File: src/rtl/mac_pkg.sv
// Shared constants and helpers for the multiply-accumulate datapath.
// Latency: none (package only).
// Backpressure: none (package only).
package mac_pkg;

    // Register stages inside the 4x4 unsigned multiplier feeding the accumulator.
    localparam int MULT_LATENCY = 3;

    // Width of one multiplier product.
    localparam int PROD_W = 8;

    typedef logic [PROD_W-1:0] prod_t;

    // Bits needed for a counter that runs 0..count-1; never narrower than 1.
    function automatic int cnt_width(input int count);
        return (count > 1) ? $clog2(count) : 1;
    endfunction

endpackage

File: src/rtl/valid_delay_line.sv
// Fixed-depth shift register that carries a valid flag alongside a stall-free pipeline.
// Latency: DEPTH cycles from d_vld to q_vld.
// Backpressure: none; it shifts every cycle, matching a pipeline that cannot stall.
//
// Ports:
//   clk   - rising-edge clock
//   rst   - asynchronous active-high reset, clears every tap
//   d_vld - flag entering the pipeline this cycle
//   q_vld - flag leaving the pipeline, DEPTH cycles later
module valid_delay_line #(
    parameter int DEPTH = 3
) (
    input  logic clk,
    input  logic rst,
    input  logic d_vld,
    output logic q_vld
);

    logic [DEPTH-1:0] taps;

    generate
        if (DEPTH == 1) begin : g_single
            always_ff @(posedge clk or posedge rst) begin
                if (rst) begin
                    taps <= '0;
                end else begin
                    taps <= d_vld;
                end
            end
        end else begin : g_multi
            always_ff @(posedge clk or posedge rst) begin
                if (rst) begin
                    taps <= '0;
                end else begin
                    taps <= {taps[DEPTH-2:0], d_vld};
                end
            end
        end
    endgenerate

    assign q_vld = taps[DEPTH-1];

endmodule

File: src/rtl/product_accumulator.sv
// Sums each group of COUNT multiplier products into one dot-product result.
// Latency: last operand issue to out_valid is LATENCY+1 cycles; one product per cycle.
// Backpressure: only the last issue of a group is held off while an earlier result is unaccepted.
//
// Ports:
//   clk       - rising-edge clock
//   rst       - asynchronous active-high reset; discards any partial group
//   in_valid  - operands presented to the multiplier this cycle
//   in_ready  - issue permitted (combinational from issue_cnt, out_valid, out_ready)
//   z         - multiplier product, meaningful when the delay line says so
//   out_data  - completed group sum
//   out_valid - out_data holds an unaccepted result
//   out_ready - downstream accepts out_data
//   out_ovf   - group sum exceeded the ACC_W range (qualified by out_valid)
//
// Build option: PRODUCT_ACC_SATURATE_EN clamps an overflowing result to all-ones
// instead of wrapping it modulo 2^ACC_W.
module product_accumulator
    import mac_pkg::*;
#(
    parameter int LATENCY = MULT_LATENCY,
    parameter int PROD_W  = mac_pkg::PROD_W,
    parameter int ACC_W   = 10,
    parameter int COUNT   = 4
) (
    input  logic              clk,
    input  logic              rst,
    input  logic              in_valid,
    output logic              in_ready,
    input  logic [PROD_W-1:0] z,
    output logic [ACC_W-1:0]  out_data,
    output logic              out_valid,
    input  logic              out_ready,
    output logic              out_ovf
);

    localparam int               CNT_W   = cnt_width(COUNT);
    localparam logic [CNT_W-1:0] LAST    = CNT_W'(COUNT - 1);
    localparam logic [ACC_W-1:0] ACC_MAX = '1;

    logic [CNT_W-1:0] issue_cnt;
    logic [CNT_W-1:0] rx_cnt;
    logic [ACC_W-1:0] acc;
    logic             acc_ovf;
    logic             issue;
    logic             prod_vld;
    logic [ACC_W:0]   sum;
    logic             grp_ovf;
    logic             grp_last;
    logic [ACC_W-1:0] result;

    // ------------------------------------------------------------------
    // Issue side
    // ------------------------------------------------------------------
    // The multiplier cannot stall, so the only safe point to hold back is the
    // final operand of a group. Because COUNT exceeds LATENCY, the previous
    // group's result has already landed in the output register by the time
    // this operand is offered, so checking out_valid here is sufficient.
    assign in_ready = !((issue_cnt == LAST) && out_valid && !out_ready);
    assign issue    = in_valid && in_ready;

    always_ff @(posedge clk or posedge rst) begin
        if (rst) begin
            issue_cnt <= '0;
        end else if (issue) begin
            issue_cnt <= (issue_cnt == LAST) ? '0 : issue_cnt + 1'b1;
        end
    end

    // Marks the cycle in which z carries the product of an accepted issue.
    // Clearing it on reset makes any products still in flight invisible.
    valid_delay_line #(
        .DEPTH (LATENCY)
    ) u_vld_dly (
        .clk   (clk),
        .rst   (rst),
        .d_vld (issue),
        .q_vld (prod_vld)
    );

    // ------------------------------------------------------------------
    // Accumulate side
    // ------------------------------------------------------------------
    // One guard bit catches the carry of this addition; acc_ovf remembers
    // any earlier carry so overflow is sticky across the whole group.
    assign sum      = {1'b0, acc} + (ACC_W + 1)'(z);
    assign grp_ovf  = acc_ovf | sum[ACC_W];
    assign grp_last = (rx_cnt == LAST);

`ifdef PRODUCT_ACC_SATURATE_EN
    assign result = grp_ovf ? ACC_MAX : sum[ACC_W-1:0];
`else
    assign result = sum[ACC_W-1:0];
`endif

    always_ff @(posedge clk or posedge rst) begin
        if (rst) begin
            acc       <= '0;
            acc_ovf   <= 1'b0;
            rx_cnt    <= '0;
            out_data  <= '0;
            out_valid <= 1'b0;
            out_ovf   <= 1'b0;
        end else begin
            if (prod_vld) begin
                if (grp_last) begin
                    acc      <= '0;
                    acc_ovf  <= 1'b0;
                    rx_cnt   <= '0;
                    out_data <= result;
                    out_ovf  <= grp_ovf;
                end else begin
                    acc      <= sum[ACC_W-1:0];
                    acc_ovf  <= grp_ovf;
                    rx_cnt   <= rx_cnt + 1'b1;
                end
            end

            // A completion landing in the same cycle as a transfer keeps
            // out_valid high so the new result follows without a bubble.
            if (prod_vld && grp_last) begin
                out_valid <= 1'b1;
            end else if (out_valid && out_ready) begin
                out_valid <= 1'b0;
            end
        end
    end

endmodule

File: config.mk
export PLATFORM = ihp-sg13g2
export DESIGN_NAME = product_accumulator
export DESIGN_NICKNAME = d
export VERILOG_FILES = /design/src/rtl/mac_pkg.sv /design/src/rtl/valid_delay_line.sv /design/src/rtl/product_accumulator.sv
export SDC_FILE = /design/constraint.sdc
export NUM_CORES = 1
export LEC_CHECK = 0
export BUFFER_PORTS_ARGS = -buffer_cell sg13g2_buf_2
export CORE_UTILIZATION = 59
export CTS_BUF_LIST = sg13g2_buf_4
export CTS_CLUSTER_DIAMETER = 80
export CTS_CLUSTER_SIZE = 4
export DETAILED_ROUTE_END_ITERATION = 10
export PLACE_DENSITY = 0.83
export SLEW_MARGIN = 20
export SYNTH_ARGS = -nofsm -noshare
export SYNTH_HDL_FRONTEND = slang
export SYNTH_SLANG_ARGS = --single-unit
File: constraint.sdc
create_clock -name clk -period 1.98 [get_ports clk]
set_clock_uncertainty 0.2 [all_clocks]
set_input_delay 0.198 -clock clk [delete_from_list [all_inputs] [get_ports clk]]
set_output_delay 0.198 -clock clk [all_outputs]
set_load 0.005 [all_outputs]
==> results of run 1 <==
## area by class of cell
class                           count  area share, %
Multi-Input combinational cell    159           43.5
Timing Repair Buffer               42           10.4
Clock buffer                        9           3.61
Clock inverter                      2          0.301
Inverter                           10           1.55
Sequential cell                    30           40.6
## state kept, by name, summed over array words and instances, names as in the netlist
name / count
acc: 10
out_data: 10
u_vld_dly.taps: 3
issue_cnt: 2
rx_cnt: 2
acc_ovf: 1
out_ovf: 1
out_valid: 1
## routing by layer
metal / wire length, um / global-route usage, % / vias up
Metal1: - / - / 834
Metal2: 2940 / 17.5 / 672
Metal3: 2280 / 10.1 / 25
Metal4: 125 / 0 / 0
Metal5: 0 / 0 / -
## timing repair
item | 4_1_cts | 5_1_grt
hold endpoints to repair | 5 | 0
setup endpoints to repair | 0 | 1
setup buffers | 0 | 2
hold buffers | 3 | 0
## through the flow
stage / setup slack [ns] / total power, mW / cells
finish: 0.238 / 2.45 / 252
global route: 0.100 / 2.61 / 252
CTS: 0.155 / 2.45 / 250
detailed placement: 0.122 / 2.14 / 236
global placement: 0.205 / 2.11 / 236
floorplan: 0.301 / 1.90 / 207
## power by group
group	total (mW)	internal (mW)	switching, mW
logic	0.820	0.378	0.442
registers	1.32	1.19	0.137
clock network	0.304	0.169	0.135
## placed cells by master (no fill, tap or decap), drive strengths merged
master | Yosys | layout
or3 | 5 | 5
a221oi | 5 | 5
nand2b | 2 | 2
dfrbpq | 30 | 30
buf | 8 | 48
nand3b | 4 | 4
nor2 | 17 | 17
or2 | 2 | 2
nor3 | 5 | 5
xor2 | 4 | 4
and3 | 2 | 2
mux2 | 2 | 2
nand2 | 28 | 28
a21oi | 13 | 13
or4 | 2 | 2
a21o | 5 | 5
dlygate4sd3 | 0 | 3
nor2b | 2 | 2
and2 | 10 | 10
nand4 | 3 | 3
nand3 | 9 | 9
o21ai | 23 | 23
inv | 10 | 12
a22oi | 6 | 6
xnor2 | 10 | 10
## cell families after synthesis
kind of cell	after synthesis	share of synthesized area, %
and+or+nand+nor	91	25.2
AOI/OAI and AO/OA	52	16.8
DFF	30	46.2
buffers and inverters	18	4.33
xor gates and xnor gates	14	6.39
muxes	2	1.14
## worst max-delay path: cells and delay by family (launching register included)
family,cells,cell delay (ns)
buf+inv,2,0.33
compound gates,5,0.62
simple gates,1,0.09
flops,1,0.23
mux,1,0.16
## path summary, 6_finish.rpt
kind | start | end | slack [ns] | depth (start not counted)
setup / recovery | acc[1]$_DFFE_PP0P_ | out_data[9]$_DFFE_PP0P_ | 0.24 | 9
hold / removal | u_vld_dly.taps[1]$_DFF_PP0_ | u_vld_dly.taps[2]$_DFF_PP0_ | 0.0004 | 0
setup reg to reg | acc[1]$_DFFE_PP0P_ | out_data[9]$_DFFE_PP0P_ | 0.24 | 9
hold reg to reg | u_vld_dly.taps[1]$_DFF_PP0_ | u_vld_dly.taps[2]$_DFF_PP0_ | 0.0004 | 0
max in group asynchronous | rst | rx_cnt[0]$_DFFE_PP0P_ | 0.96 | 4
min in group asynchronous | rst | acc[3]$_DFFE_PP0P_ | 0.15 | 2
==> results.rst, run 1 <==
.. list-table::
   :header-rows: 1

   * - Metric
     - Value
   * - Run status
     - finished, final reports clean
   * - Number of distinct library cell variants in the gate-level netlist after synthesis
     - 29
   * - Most used flip-flop cell after synthesis
     - dfrbpq_1
   * - Final cell utilization of the core
     - 69.1%
   * - Final estimated routing congestion in global placement
     - 0.480
   * - Insertion delay of the later-clocked pin in the worst-skew pair
     - approximately 0.21 ns
   * - Summed instance area of the synthesized netlist
     - roughly 3200 sq um
   * - Arrival time at the worst endpoint
     - 1.63 ns
   * - P per Cell Area
     - 676 nW/um^2
   * - Port buffer count
     - 24
   * - Clock transition at path regs
     - approximately 0.04 ns
   * - VDD IR-drop max
     - between 4000 and 5000 uV
   * - Pin count of the biggest net entering global routing
     - 9
   * - Required arrival time at the worst endpoint
     - 1.86 ns
   * - Worst Hold Class
     - reg -> reg
   * - Number of cells produced by synthesis
     - roughly 210
   * - Largest stage delay, worst path
     - approximately 0.23 ns
   * - Final #Nets
     - 264
   * - Register cell area after layout
     - about 1500 sq um
   * - Number of well taps
     - 0
   * - Setup tns final
     - 0 ns
   * - Count of final max-slew check failures
     - 0
   * - Final Routed Wirelength
     - approximately 5.3 mm
   * - Initial antenna violation count
     - 0
   * - First-pass GRT wire length
     - just under 9 mm
   * - Starting density of the core
     - roughly three fifths
   * - Overflow left after global routing
     - 0
   * - Top fanout value on the critical path
     - 8
   * - Routed length per placed instance
     - ~21 um
   * - Area of the die
     - about 12000 sq um
   * - Die width
     - 108 um
   * - Most instantiated cells after synthesis
     - 30 x dfrbpq_1, 28 x nand2_1, 23 x o21ai_1
   * - Worst slew slack as a fraction of its limit
     - between 80% and 90%
   * - Max-cap check violation count
     - 0
   * - Via count
     - between 1500 and 2000
   * - Most frequently used cell type in the post-synthesis netlist
     - dfrbpq_1
   * - DRC marker count from the first detailed-route iteration
     - roughly 100
   * - WHS
     - about 0.00040 ns
   * - Row count
     - 19
   * - Core Footprint
     - around 5200 sq um
   * - Design area
     - 3620 sq um
   * - Max-fanout violation count
     - 0
   * - Count of H-tree levels built during CTS
     - 3
   * - Total nets after synthesis
     - around 220
   * - Die span in y
     - approximately 110 um
   * - Number of fill cells
     - around 270
   * - Bufs on Longest Clock Path
     - 2
   * - Cell Area, Placed
     - roughly 3400 sq um
   * - FMAX
     - 574 MHz
   * - Crit. End Element
     - flop
   * - Crit share post-route
     - between 80 and 90%
   * - Sequence of cells on the critical path
     - a22oi_1 -> o21ai_1 -> buf_2 -> a21oi_2 -> a221oi_1 -> buf_1 -> a22oi_1 -> mux2_1 -> nand4_1
   * - Slowest cell on the critical path
     - dfrbpq_1
   * - Worst Tran Pin Value
     - approximately 0.42 ns
   * - Total number of clock tree sinks
     - 30
   * - Time the worst path needs with I/O delays and setup
     - 1.74 ns
   * - Leak Pwr
     - approximately 120 nW
   * - Mean cell area of the mapped netlist
     - between 15 and 20 sq um
   * - Ratio of routed vias to standard cells
     - between 6 and 7
   * - DR pass1 iterations
     - 4
   * - Unrepaired setup endpoints after global routing
     - no
   * - Final Setup Violations
     - 0
   * - Multi-input combinational cell area
     - between 1500 and 2000 sq um
   * - Cells taking the most area after synthesis
     - dfrbpq_1 46%, o21ai_1 6.6%, nand2_1 6.4%, xnor2_1 4.6%, nor2_1 3.9%
   * - Final hold violation count
     - 0
   * - Clock tree from TritonCTS
     - done
   * - Path type of the worst setup path
     - reg -> reg
   * - Antenna cells
     - 0
   * - Post-detailed-route DRC marker count
     - 0
   * - Clock Root Buffer
     - buf_4
   * - Total routing resource utilization after global routing
     - 6.65%
   * - Fraction of final layout cells with drive strength greater than 1
     - between 10% and 20%
   * - Antenna Nets Post-Route
     - 0
   * - Top cell type's share of synthesized area
     - between 40% and 50%
   * - Most frequent cell on the critical path
     - a22oi_1
   * - Area added between synthesis and finish
     - 13.7%
   * - Register area share after synthesis
     - a little under half
   * - Top-level I/O count
     - 25
   * - Startpoint kind of the worst setup timing path
     - flop
   * - Gates resized, CTS repair
     - 0
   * - Warnings, synthesis
     - 1
   * - Synthesis-stage register bit count
     - 30
   * - Detailed placement HPWL
     - 4.14 mm
   * - TritonCTS Buffers
     - 9
   * - Vias in the first global route
     - roughly 1600
   * - Cell type with the highest aggregate area in the netlist
     - dfrbpq_1
No activity file was read; power rests on OpenSTA's default activity.
==> run 2: changes to the inputs <==
- CORE_UTILIZATION: 59 -> 48
- PLACE_DENSITY: 0.83 -> 0.69
- SLEW_MARGIN: 20 -> not set
==> results.rst, run 2 (synthesis results as in run 1) <==
.. list-table::
   :header-rows: 1

   * - Metric
     - Value
   * - Design area
     - 3650 sq um (was 3620 sq um)
   * - Commonest non-fill, non-tap cells in the layout
     - 30 x dfrbpq_1, 28 x nand2_1, 24 x buf_2 (was 30 x dfrbpq_1, 28 x nand2_1, 25 x buf_2)
   * - Initial antenna violation count
     - 0 (unchanged)
   * - Fraction of final layout cells with drive strength greater than 1
     - 14.6% (was 14.7%)
   * - Leading registers by flop count
     - acc (10), out_data (10), u_vld_dly.taps (3) (unchanged)
   * - Row count
     - 21 (was 19)
   * - Top-level I/O count
     - 25 (unchanged)
   * - Number of fill cells
     - 367 (was 271)
   * - Bufs on Longest Clock Path
     - 2 (unchanged)
   * - Post-detailed-route DRC marker count
     - 0 (unchanged)
   * - Gates resized, CTS repair
     - 0 (unchanged)
   * - Insertion delay of the later-clocked pin in the worst-skew pair
     - 0.22 ns (was 0.21 ns)
   * - DRC marker count from the first detailed-route iteration
     - 100 (was 102)
   * - Internal cell power
     - 1.74 mW (was 1.73 mW)
   * - Total power after layout
     - 2.47 mW (was 2.45 mW)
   * - Worst slew slack as a fraction of its limit
     - 88.2% (was 83.2%)
   * - Count of H-tree levels built during CTS
     - 3 (unchanged)
   * - Clock transition at path regs
     - 0.03 ns (was 0.04 ns)
   * - Clock tree from TritonCTS
     - done (unchanged)
   * - Proportion of power drawn by flip-flops and latches
     - 53.6% (was 54.1%)
   * - Final Setup Violations
     - 0 (unchanged)
   * - Final #Nets
     - 266 (was 264)
   * - Count of final max-slew check failures
     - 0 (unchanged)
   * - Number of well taps
     - 0 (unchanged)
   * - Crit path max-delay family
     - compound AO/OA/AOI/OAI gates (unchanged)
   * - Time the worst path needs with I/O delays and setup
     - 1.79 ns (was 1.74 ns)
   * - FMAX
     - 557 MHz (was 574 MHz)
   * - Metal2 WL
     - 3.06 mm (was 2.94 mm)
   * - P per Cell Area
     - 676 nW/um^2 (about the same)
   * - Reg2Reg Depth
     - 8 (was 9)
   * - Total Metal3 wirelength after detailed routing
     - 2.23 mm (was 2.28 mm)
   * - Worst Setup Slack, final
     - 0.186 ns (was 0.238 ns)
   * - Launch instance of the worst min-delay path
     - z[0] (was u_vld_dly.taps[1]$_DFF_PP0_)
   * - DR pass1 iterations
     - 4 (unchanged)
   * - Setup tns final
     - 0 ns (unchanged)
   * - Max-fanout violation count
     - 0 (unchanged)
   * - Arrival time at the worst endpoint
     - 1.68 ns (was 1.63 ns)
   * - Slowest cell on the critical path
     - o21ai_1 (was dfrbpq_1)
   * - Most common cell after layout, fill and taps aside
     - dfrbpq_1 (unchanged)
   * - Leak Pwr
     - 190 nW (was 119 nW)
   * - Max-cap check violation count
     - 0 (unchanged)
   * - Core Footprint
     - 6440 sq um (was 5240 sq um)
   * - Vias in the first global route
     - 1506 (was 1558)
   * - Worst Tran Pin Value
     - 0.295 ns (was 0.420 ns)
   * - VDD IR-drop max
     - 11000 uV (was 4780 uV)
   * - Hold Path Sink
     - out_data[0]$_DFFE_PP0P_ (was u_vld_dly.taps[2]$_DFF_PP0_)
   * - Switching power
     - 0.724 mW (was 0.714 mW)
   * - Via count
     - 1555 (was 1531)
   * - Total length of routed Metal4 wires
     - 88 um (was 125 um)
   * - Worst r2r dst
     - out_data[6]$_DFFE_PP0P_ (was out_data[9]$_DFFE_PP0P_)
   * - Buf/Inv on CP
     - 1 (was 2)
   * - Final cell utilization of the core
     - 56.7% (was 69.1%)
   * - Port buffer count
     - 24 (unchanged)
   * - Worst reg2reg startpoint
     - acc[1]$_DFFE_PP0P_ (unchanged)
   * - Overflow left after global routing
     - 0 (unchanged)
   * - Clock Root Buffer
     - buf_4 (unchanged)
   * - Routed length per placed instance
     - 21.2 um (about the same)
   * - Number of placed cells counting well taps
     - 236 (unchanged)
   * - Final Routed Wirelength
     - 5.38 mm (was 5.34 mm)
   * - Part of the total power dissipated in combinational logic
     - 33.9% (was 33.5%)
   * - Unrepaired setup endpoints after global routing
     - no (unchanged)
   * - Required arrival time at the worst endpoint
     - 1.86 ns (about the same)
   * - Sequence of cells on the critical path
     - a22oi_1 -> o21ai_1 -> a21oi_2 -> a221oi_1 -> buf_1 -> xnor2_1 -> xnor2_1 -> o21ai_1 (was a22oi_1 -> o21ai_1 -> buf_2 -> a21oi_2 -> a221oi_1 -> buf_1 -> a22oi_1 -> mux2_1 -> nand4_1)
   * - Die span in y
     - 116 um (was 108 um)
   * - WHS
     - 0.0168 ns (was 0.000405 ns)
   * - Crit. End Element
     - flop (unchanged)
   * - Minimum setup slack among reg-to-reg paths
     - 0.19 ns (was 0.24 ns)
   * - Run status
     - finished, final reports clean (unchanged)
   * - Area of the die
     - 13600 sq um (was 11800 sq um)
   * - Cell Area, Placed
     - 3410 sq um (unchanged)
   * - Top fanout value on the critical path
     - 5 (was 8)
   * - Net switching share of the total power
     - 29.3% (was 29.2%)
   * - Die width
     - 116 um (was 108 um)
   * - Ratio of routed vias to standard cells
     - 6.12 (was 6.08)
   * - Starting density of the core
     - 49.4% (was 60.7%)
   * - Final hold violation count
     - 0 (unchanged)
   * - Startpoint kind of the worst setup timing path
     - flop (unchanged)
   * - Final estimated routing congestion in global placement
     - 0.460 (was 0.480)
   * - Part of the power in the clock network
     - 12.5% (was 12.4%)
   * - Antenna Nets Post-Route
     - 0 (unchanged)
   * - Count of placed standard cells in the final layout, fillers left out
     - 254 (was 252)
   * - Total routing resource utilization after global routing
     - 5.91% (was 6.65%)
   * - Total number of clock tree sinks
     - 30 (unchanged)
   * - Cell count of the worst hold path
     - 3 (was 0)
   * - Setup slack at placement
     - 0.0852 ns (was 0.122 ns)
   * - Crit share post-route
     - 90.6% (was 88.0%)
   * - Largest stage delay, worst path
     - 0.24 ns (was 0.23 ns)
   * - TritonCTS Buffers
     - 9 (unchanged)
   * - Path type of the worst setup path
     - reg -> reg (unchanged)
   * - Area added between synthesis and finish
     - 14.7% (was 13.7%)
   * - Detailed placement HPWL
     - 4.12 mm (was 4.14 mm)
   * - Antenna cells
     - 0 (unchanged)
   * - Worst Hold Class
     - in -> reg (was reg -> reg)
   * - Pin count of the biggest net entering global routing
     - 9 (unchanged)
   * - First-pass GRT wire length
     - 8.95 mm (was 8.93 mm)
run 2: cell types whose count changed in the layout (fill, tap and decap cells not counted):
cell           change
buf_4              +1
dlygate4sd3_1      +1
buf_2              -1
buf_1              +1
run 2: power by group through the flow:
| stage | clock, mW | sequential (mW) | combinational (mW) |
|---|---|---|---|
| 6_report | 0.309 | 1.32 | 0.836 |
| 2_1_floorplan | 0 | 1.30 | 0.594 |
| 3_5_place_dp | 0 | 1.34 | 0.805 |
| 3_3_place_gp | 0 | 1.33 | 0.791 |
| 4_1_cts | 0.320 | 1.33 | 0.818 |
| 5_1_grt | 0.346 | 1.36 | 0.939 |
run 2: final cells by class:
type                       count  area [sq um]  share of cell area (%)
sequential                    30          1470                    40.3
multi-input combinational    159          1570                    43.2
timing repair buffer          44           406                    11.1
clock buffer                   9           131                    3.58
clock inverter                 2          10.9                   0.298
inverter                      10          56.2                    1.54
run 2: worst max path at each step:
stage	slack, ns	start	depth (start not counted)	to
3_3_place_gp	0.16	z[0]	8	acc_ovf$_DFFE_PP0P_
3_5_place_dp	0.09	z[0]	8	acc[8]$_DFFE_PP0P_
6_report	0.19	acc[1]$_DFFE_PP0P_	8	out_data[6]$_DFFE_PP0P_
4_1_cts	0.11	acc[1]$_DFFE_PP0P_	7	acc[8]$_DFFE_PP0P_
5_1_grt	0.03	acc[1]$_DFFE_PP0P_	8	out_data[6]$_DFFE_PP0P_
2_1_floorplan	0.30	acc[1]$_DFFE_PP0P_	8	acc[9]$_DFFE_PP0P_
run 2: timing repair:
item,4_1_cts,5_1_grt
endpoints found under the hold margin,6,0
hold buffers,4,0
setup buffers,0,3
endpoints found under the setup margin,0,10
run 2: metal layers:
layer	vias up	part of all wire [%]	global-route usage (%)
Metal3	22	41	8.24
Metal1	838	-	-
Metal5	-	0	0
Metal2	695	57	16.5
Metal4	0	1.6	0
run 2: worst register-to-register path: stages, from the launching register on:
cell and delay, ns:
dfrbpq_1 0.23, a22oi_1 0.11, o21ai_1 0.24, a21oi_2 0.13
a221oi_1 0.21, buf_1 0.16, xnor2_1 0.16, xnor2_1 0.12
o21ai_1 0.10
==> run 3: changes to the inputs <==
- BUFFER_PORTS_ARGS: -buffer_cell sg13g2_buf_2 -> -buffer_cell sg13g2_buf_4
- CORE_UTILIZATION: 48 -> 59
- PLACE_DENSITY: 0.69 -> 0.83
==> results.rst, run 3 (synthesis results as in run 1) <==
.. list-table::
   :header-rows: 1

   * - Metric
     - Value
   * - Run status
     - finished, final reports clean (unchanged)
   * - Max-fanout violation count
     - 0 (unchanged)
   * - Count of placed standard cells in the final layout, fillers left out
     - 257 (was 254)
   * - Commonest non-fill, non-tap cells in the layout
     - 33 x buf_4, 30 x dfrbpq_1, 28 x nand2_1 (was 30 x dfrbpq_1, 28 x nand2_1, 24 x buf_2)
   * - Worst slew slack as a fraction of its limit
     - 88.0% (was 88.2%)
   * - Count of final max-slew check failures
     - 0 (unchanged)
   * - Most common cell after layout, fill and taps aside
     - buf_4 (was dfrbpq_1)
   * - Startpoint kind of the worst setup timing path
     - flop (unchanged)
   * - Detailed placement HPWL
     - 4.33 mm (was 4.12 mm)
   * - Antenna Nets Post-Route
     - 0 (unchanged)
   * - Post-detailed-route DRC marker count
     - 0 (unchanged)
   * - DRC marker count from the first detailed-route iteration
     - 171 (was 100)
   * - Routed length per placed instance
     - 22.1 um (was 21.2 um)
   * - Insertion delay of the later-clocked pin in the worst-skew pair
     - 0.21 ns (was 0.22 ns)
   * - Path type of the worst setup path
     - reg -> reg (unchanged)
   * - Port buffer count
     - 24 (unchanged)
   * - Starting density of the core
     - 60.7% (was 49.4%)
   * - Minimum setup slack among reg-to-reg paths
     - 0.22 ns (was 0.19 ns)
   * - Final #Nets
     - 269 (was 266)
   * - Setup tns final
     - 0 ns (unchanged)
   * - Final estimated routing congestion in global placement
     - 0.496 (was 0.460)
   * - Core Footprint
     - 5240 sq um (was 6440 sq um)
   * - Top-level I/O count
     - 25 (unchanged)
   * - Pin count of the biggest net entering global routing
     - 9 (unchanged)
   * - Final Routed Wirelength
     - 5.67 mm (was 5.38 mm)
   * - Antenna cells
     - 0 (unchanged)
   * - Die width
     - 108 um (was 116 um)
   * - Number of fill cells
     - 237 (was 367)
   * - Required arrival time at the worst endpoint
     - 1.87 ns (was 1.86 ns)
   * - Leading registers by flop count
     - acc (10), out_data (10), u_vld_dly.taps (3) (unchanged)
   * - Bufs on Longest Clock Path
     - 2 (unchanged)
   * - Crit share post-route
     - 88.9% (was 90.6%)
   * - Final Setup Violations
     - 0 (unchanged)
   * - First-pass GRT wire length
     - 9.79 mm (was 8.95 mm)
   * - FMAX
     - 568 MHz (was 557 MHz)
   * - Die span in y
     - 108 um (was 116 um)
   * - Clock Root Buffer
     - buf_4 (unchanged)
   * - Arrival time at the worst endpoint
     - 1.65 ns (was 1.68 ns)
   * - Count of H-tree levels built during CTS
     - 3 (unchanged)
   * - VDD IR-drop max
     - 6380 uV (was 11000 uV)
   * - Area added between synthesis and finish
     - 19.6% (was 14.7%)
   * - Number of well taps
     - 0 (unchanged)
   * - Fraction of final layout cells with drive strength greater than 1
     - 14.8% (was 14.6%)
   * - Worst Tran Pin Value
     - 0.300 ns (was 0.295 ns)
   * - Ratio of routed vias to standard cells
     - 6.42 (was 6.12)
   * - Row count
     - 19 (was 21)
   * - Launch instance of the worst min-delay path
     - out_ready (was z[0])
   * - Overflow left after global routing
     - 0 (unchanged)
   * - Area of the die
     - 11800 sq um (was 13600 sq um)
   * - TritonCTS Buffers
     - 9 (unchanged)
   * - Initial antenna violation count
     - 0 (unchanged)
   * - Number of placed cells counting well taps
     - 236 (unchanged)
   * - Worst Hold Class
     - in -> reg (unchanged)
   * - Max-cap check violation count
     - 0 (unchanged)
   * - Clock transition at path regs
     - 0.04 ns (was 0.03 ns)
   * - Total routing resource utilization after global routing
     - 7.31% (was 5.91%)
   * - Via count
     - 1649 (was 1555)
   * - Clock tree from TritonCTS
     - done (unchanged)
   * - Crit. End Element
     - flop (unchanged)
   * - Vias in the first global route
     - 1631 (was 1506)
   * - Final hold violation count
     - 0 (unchanged)
   * - Leak Pwr
     - 115 nW (was 190 nW)
   * - Top fanout value on the critical path
     - 5 (unchanged)
   * - Unrepaired setup endpoints after global routing
     - no (unchanged)
   * - Final cell utilization of the core
     - 72.6% (was 56.7%)
   * - DR pass1 iterations
     - 4 (unchanged)
   * - Worst reg2reg startpoint
     - acc[1]$_DFFE_PP0P_ (unchanged)
   * - Start point of the critical path
     - acc[1]$_DFFE_PP0P_ (unchanged)
   * - Total number of clock tree sinks
     - 30 (unchanged)
   * - P per Cell Area
     - 667 nW/um^2 (was 676 nW/um^2)
   * - WHS
     - 0.0188 ns (was 0.0168 ns)
   * - Time the worst path needs with I/O delays and setup
     - 1.76 ns (was 1.79 ns)
==> run 3: path summary, 6_finish.rpt <==
kind                                      endpoint  depth (start not counted)
setup / recovery                acc[5]$_DFFE_PP0P_                          9
hold / removal               out_valid$_DFFE_PP0P_                          3
setup reg to reg                acc[5]$_DFFE_PP0P_                          9
hold reg to reg            out_data[8]$_DFFE_PP0P_                          2
max in group asynchronous  out_data[4]$_DFFE_PP0P_                          4
min in group asynchronous    rx_cnt[1]$_DFFE_PP0P_                          2
==> run 3: routing by layer <==
layer	vias up	global-route usage [%]	wire length [um]	part of all wire, %
Metal1	843	-	-	-
Metal2	748	20.4	3110	55
Metal3	55	10.2	2350	41
Metal4	3	0.0407	205	3.6
Metal5	-	0	10	0.18
==> run 3: power by group <==
| part | switching [mW] | internal, mW | total [mW] |
|---|---|---|---|
| clock network | 0.141 | 0.169 | 0.310 |
| logic | 0.455 | 0.446 | 0.901 |
| registers | 0.144 | 1.19 | 1.33 |
| total | 0.740 | 1.80 | 2.54 |
==> run 3: layout make-up <==
cell class | instances | area [sq um] | area share [%]
repair buffers | 47 | 564 | 14.8
clock inverters | 2 | 10.9 | 0.286
clock buffers | 9 | 131 | 3.43
flip-flops and latches | 30 | 1470 | 38.6
inverters | 10 | 56.2 | 1.48
multi-input cells | 159 | 1570 | 41.4
==> run 3: stage by stage <==
stage | setup WS (ns) | power, mW | cell area (sq um)
after floorplan | 0.301 | 1.90 | 3180
after global placement | 0.198 | 2.16 | 3540
after detailed placement | 0.111 | 2.20 | 3540
after CTS | 0.129 | 2.52 | 3750
after global routing | 0.118 | 2.72 | 3810
final | 0.220 | 2.54 | 3810
==> run 3: what timing repair did <==
action | 4_1_cts | 5_1_grt
setup buffers | 0 | 5
hold endpoints to repair | 6 | 1
setup endpoints to repair | 0 | 8
hold buffers | 4 | 1
resized for setup | 0 | 0
==> run 3: worst max-delay path, cell delays in order (launching register included) <==
cell and delay (ns):
dfrbpq_1 0.22, a22oi_1 0.13, o21ai_1 0.09, buf_2 0.11
buf_1 0.08, a21o_1 0.13, a221oi_1 0.30, or3_1 0.18
nand3_1 0.09, a21o_1 0.13
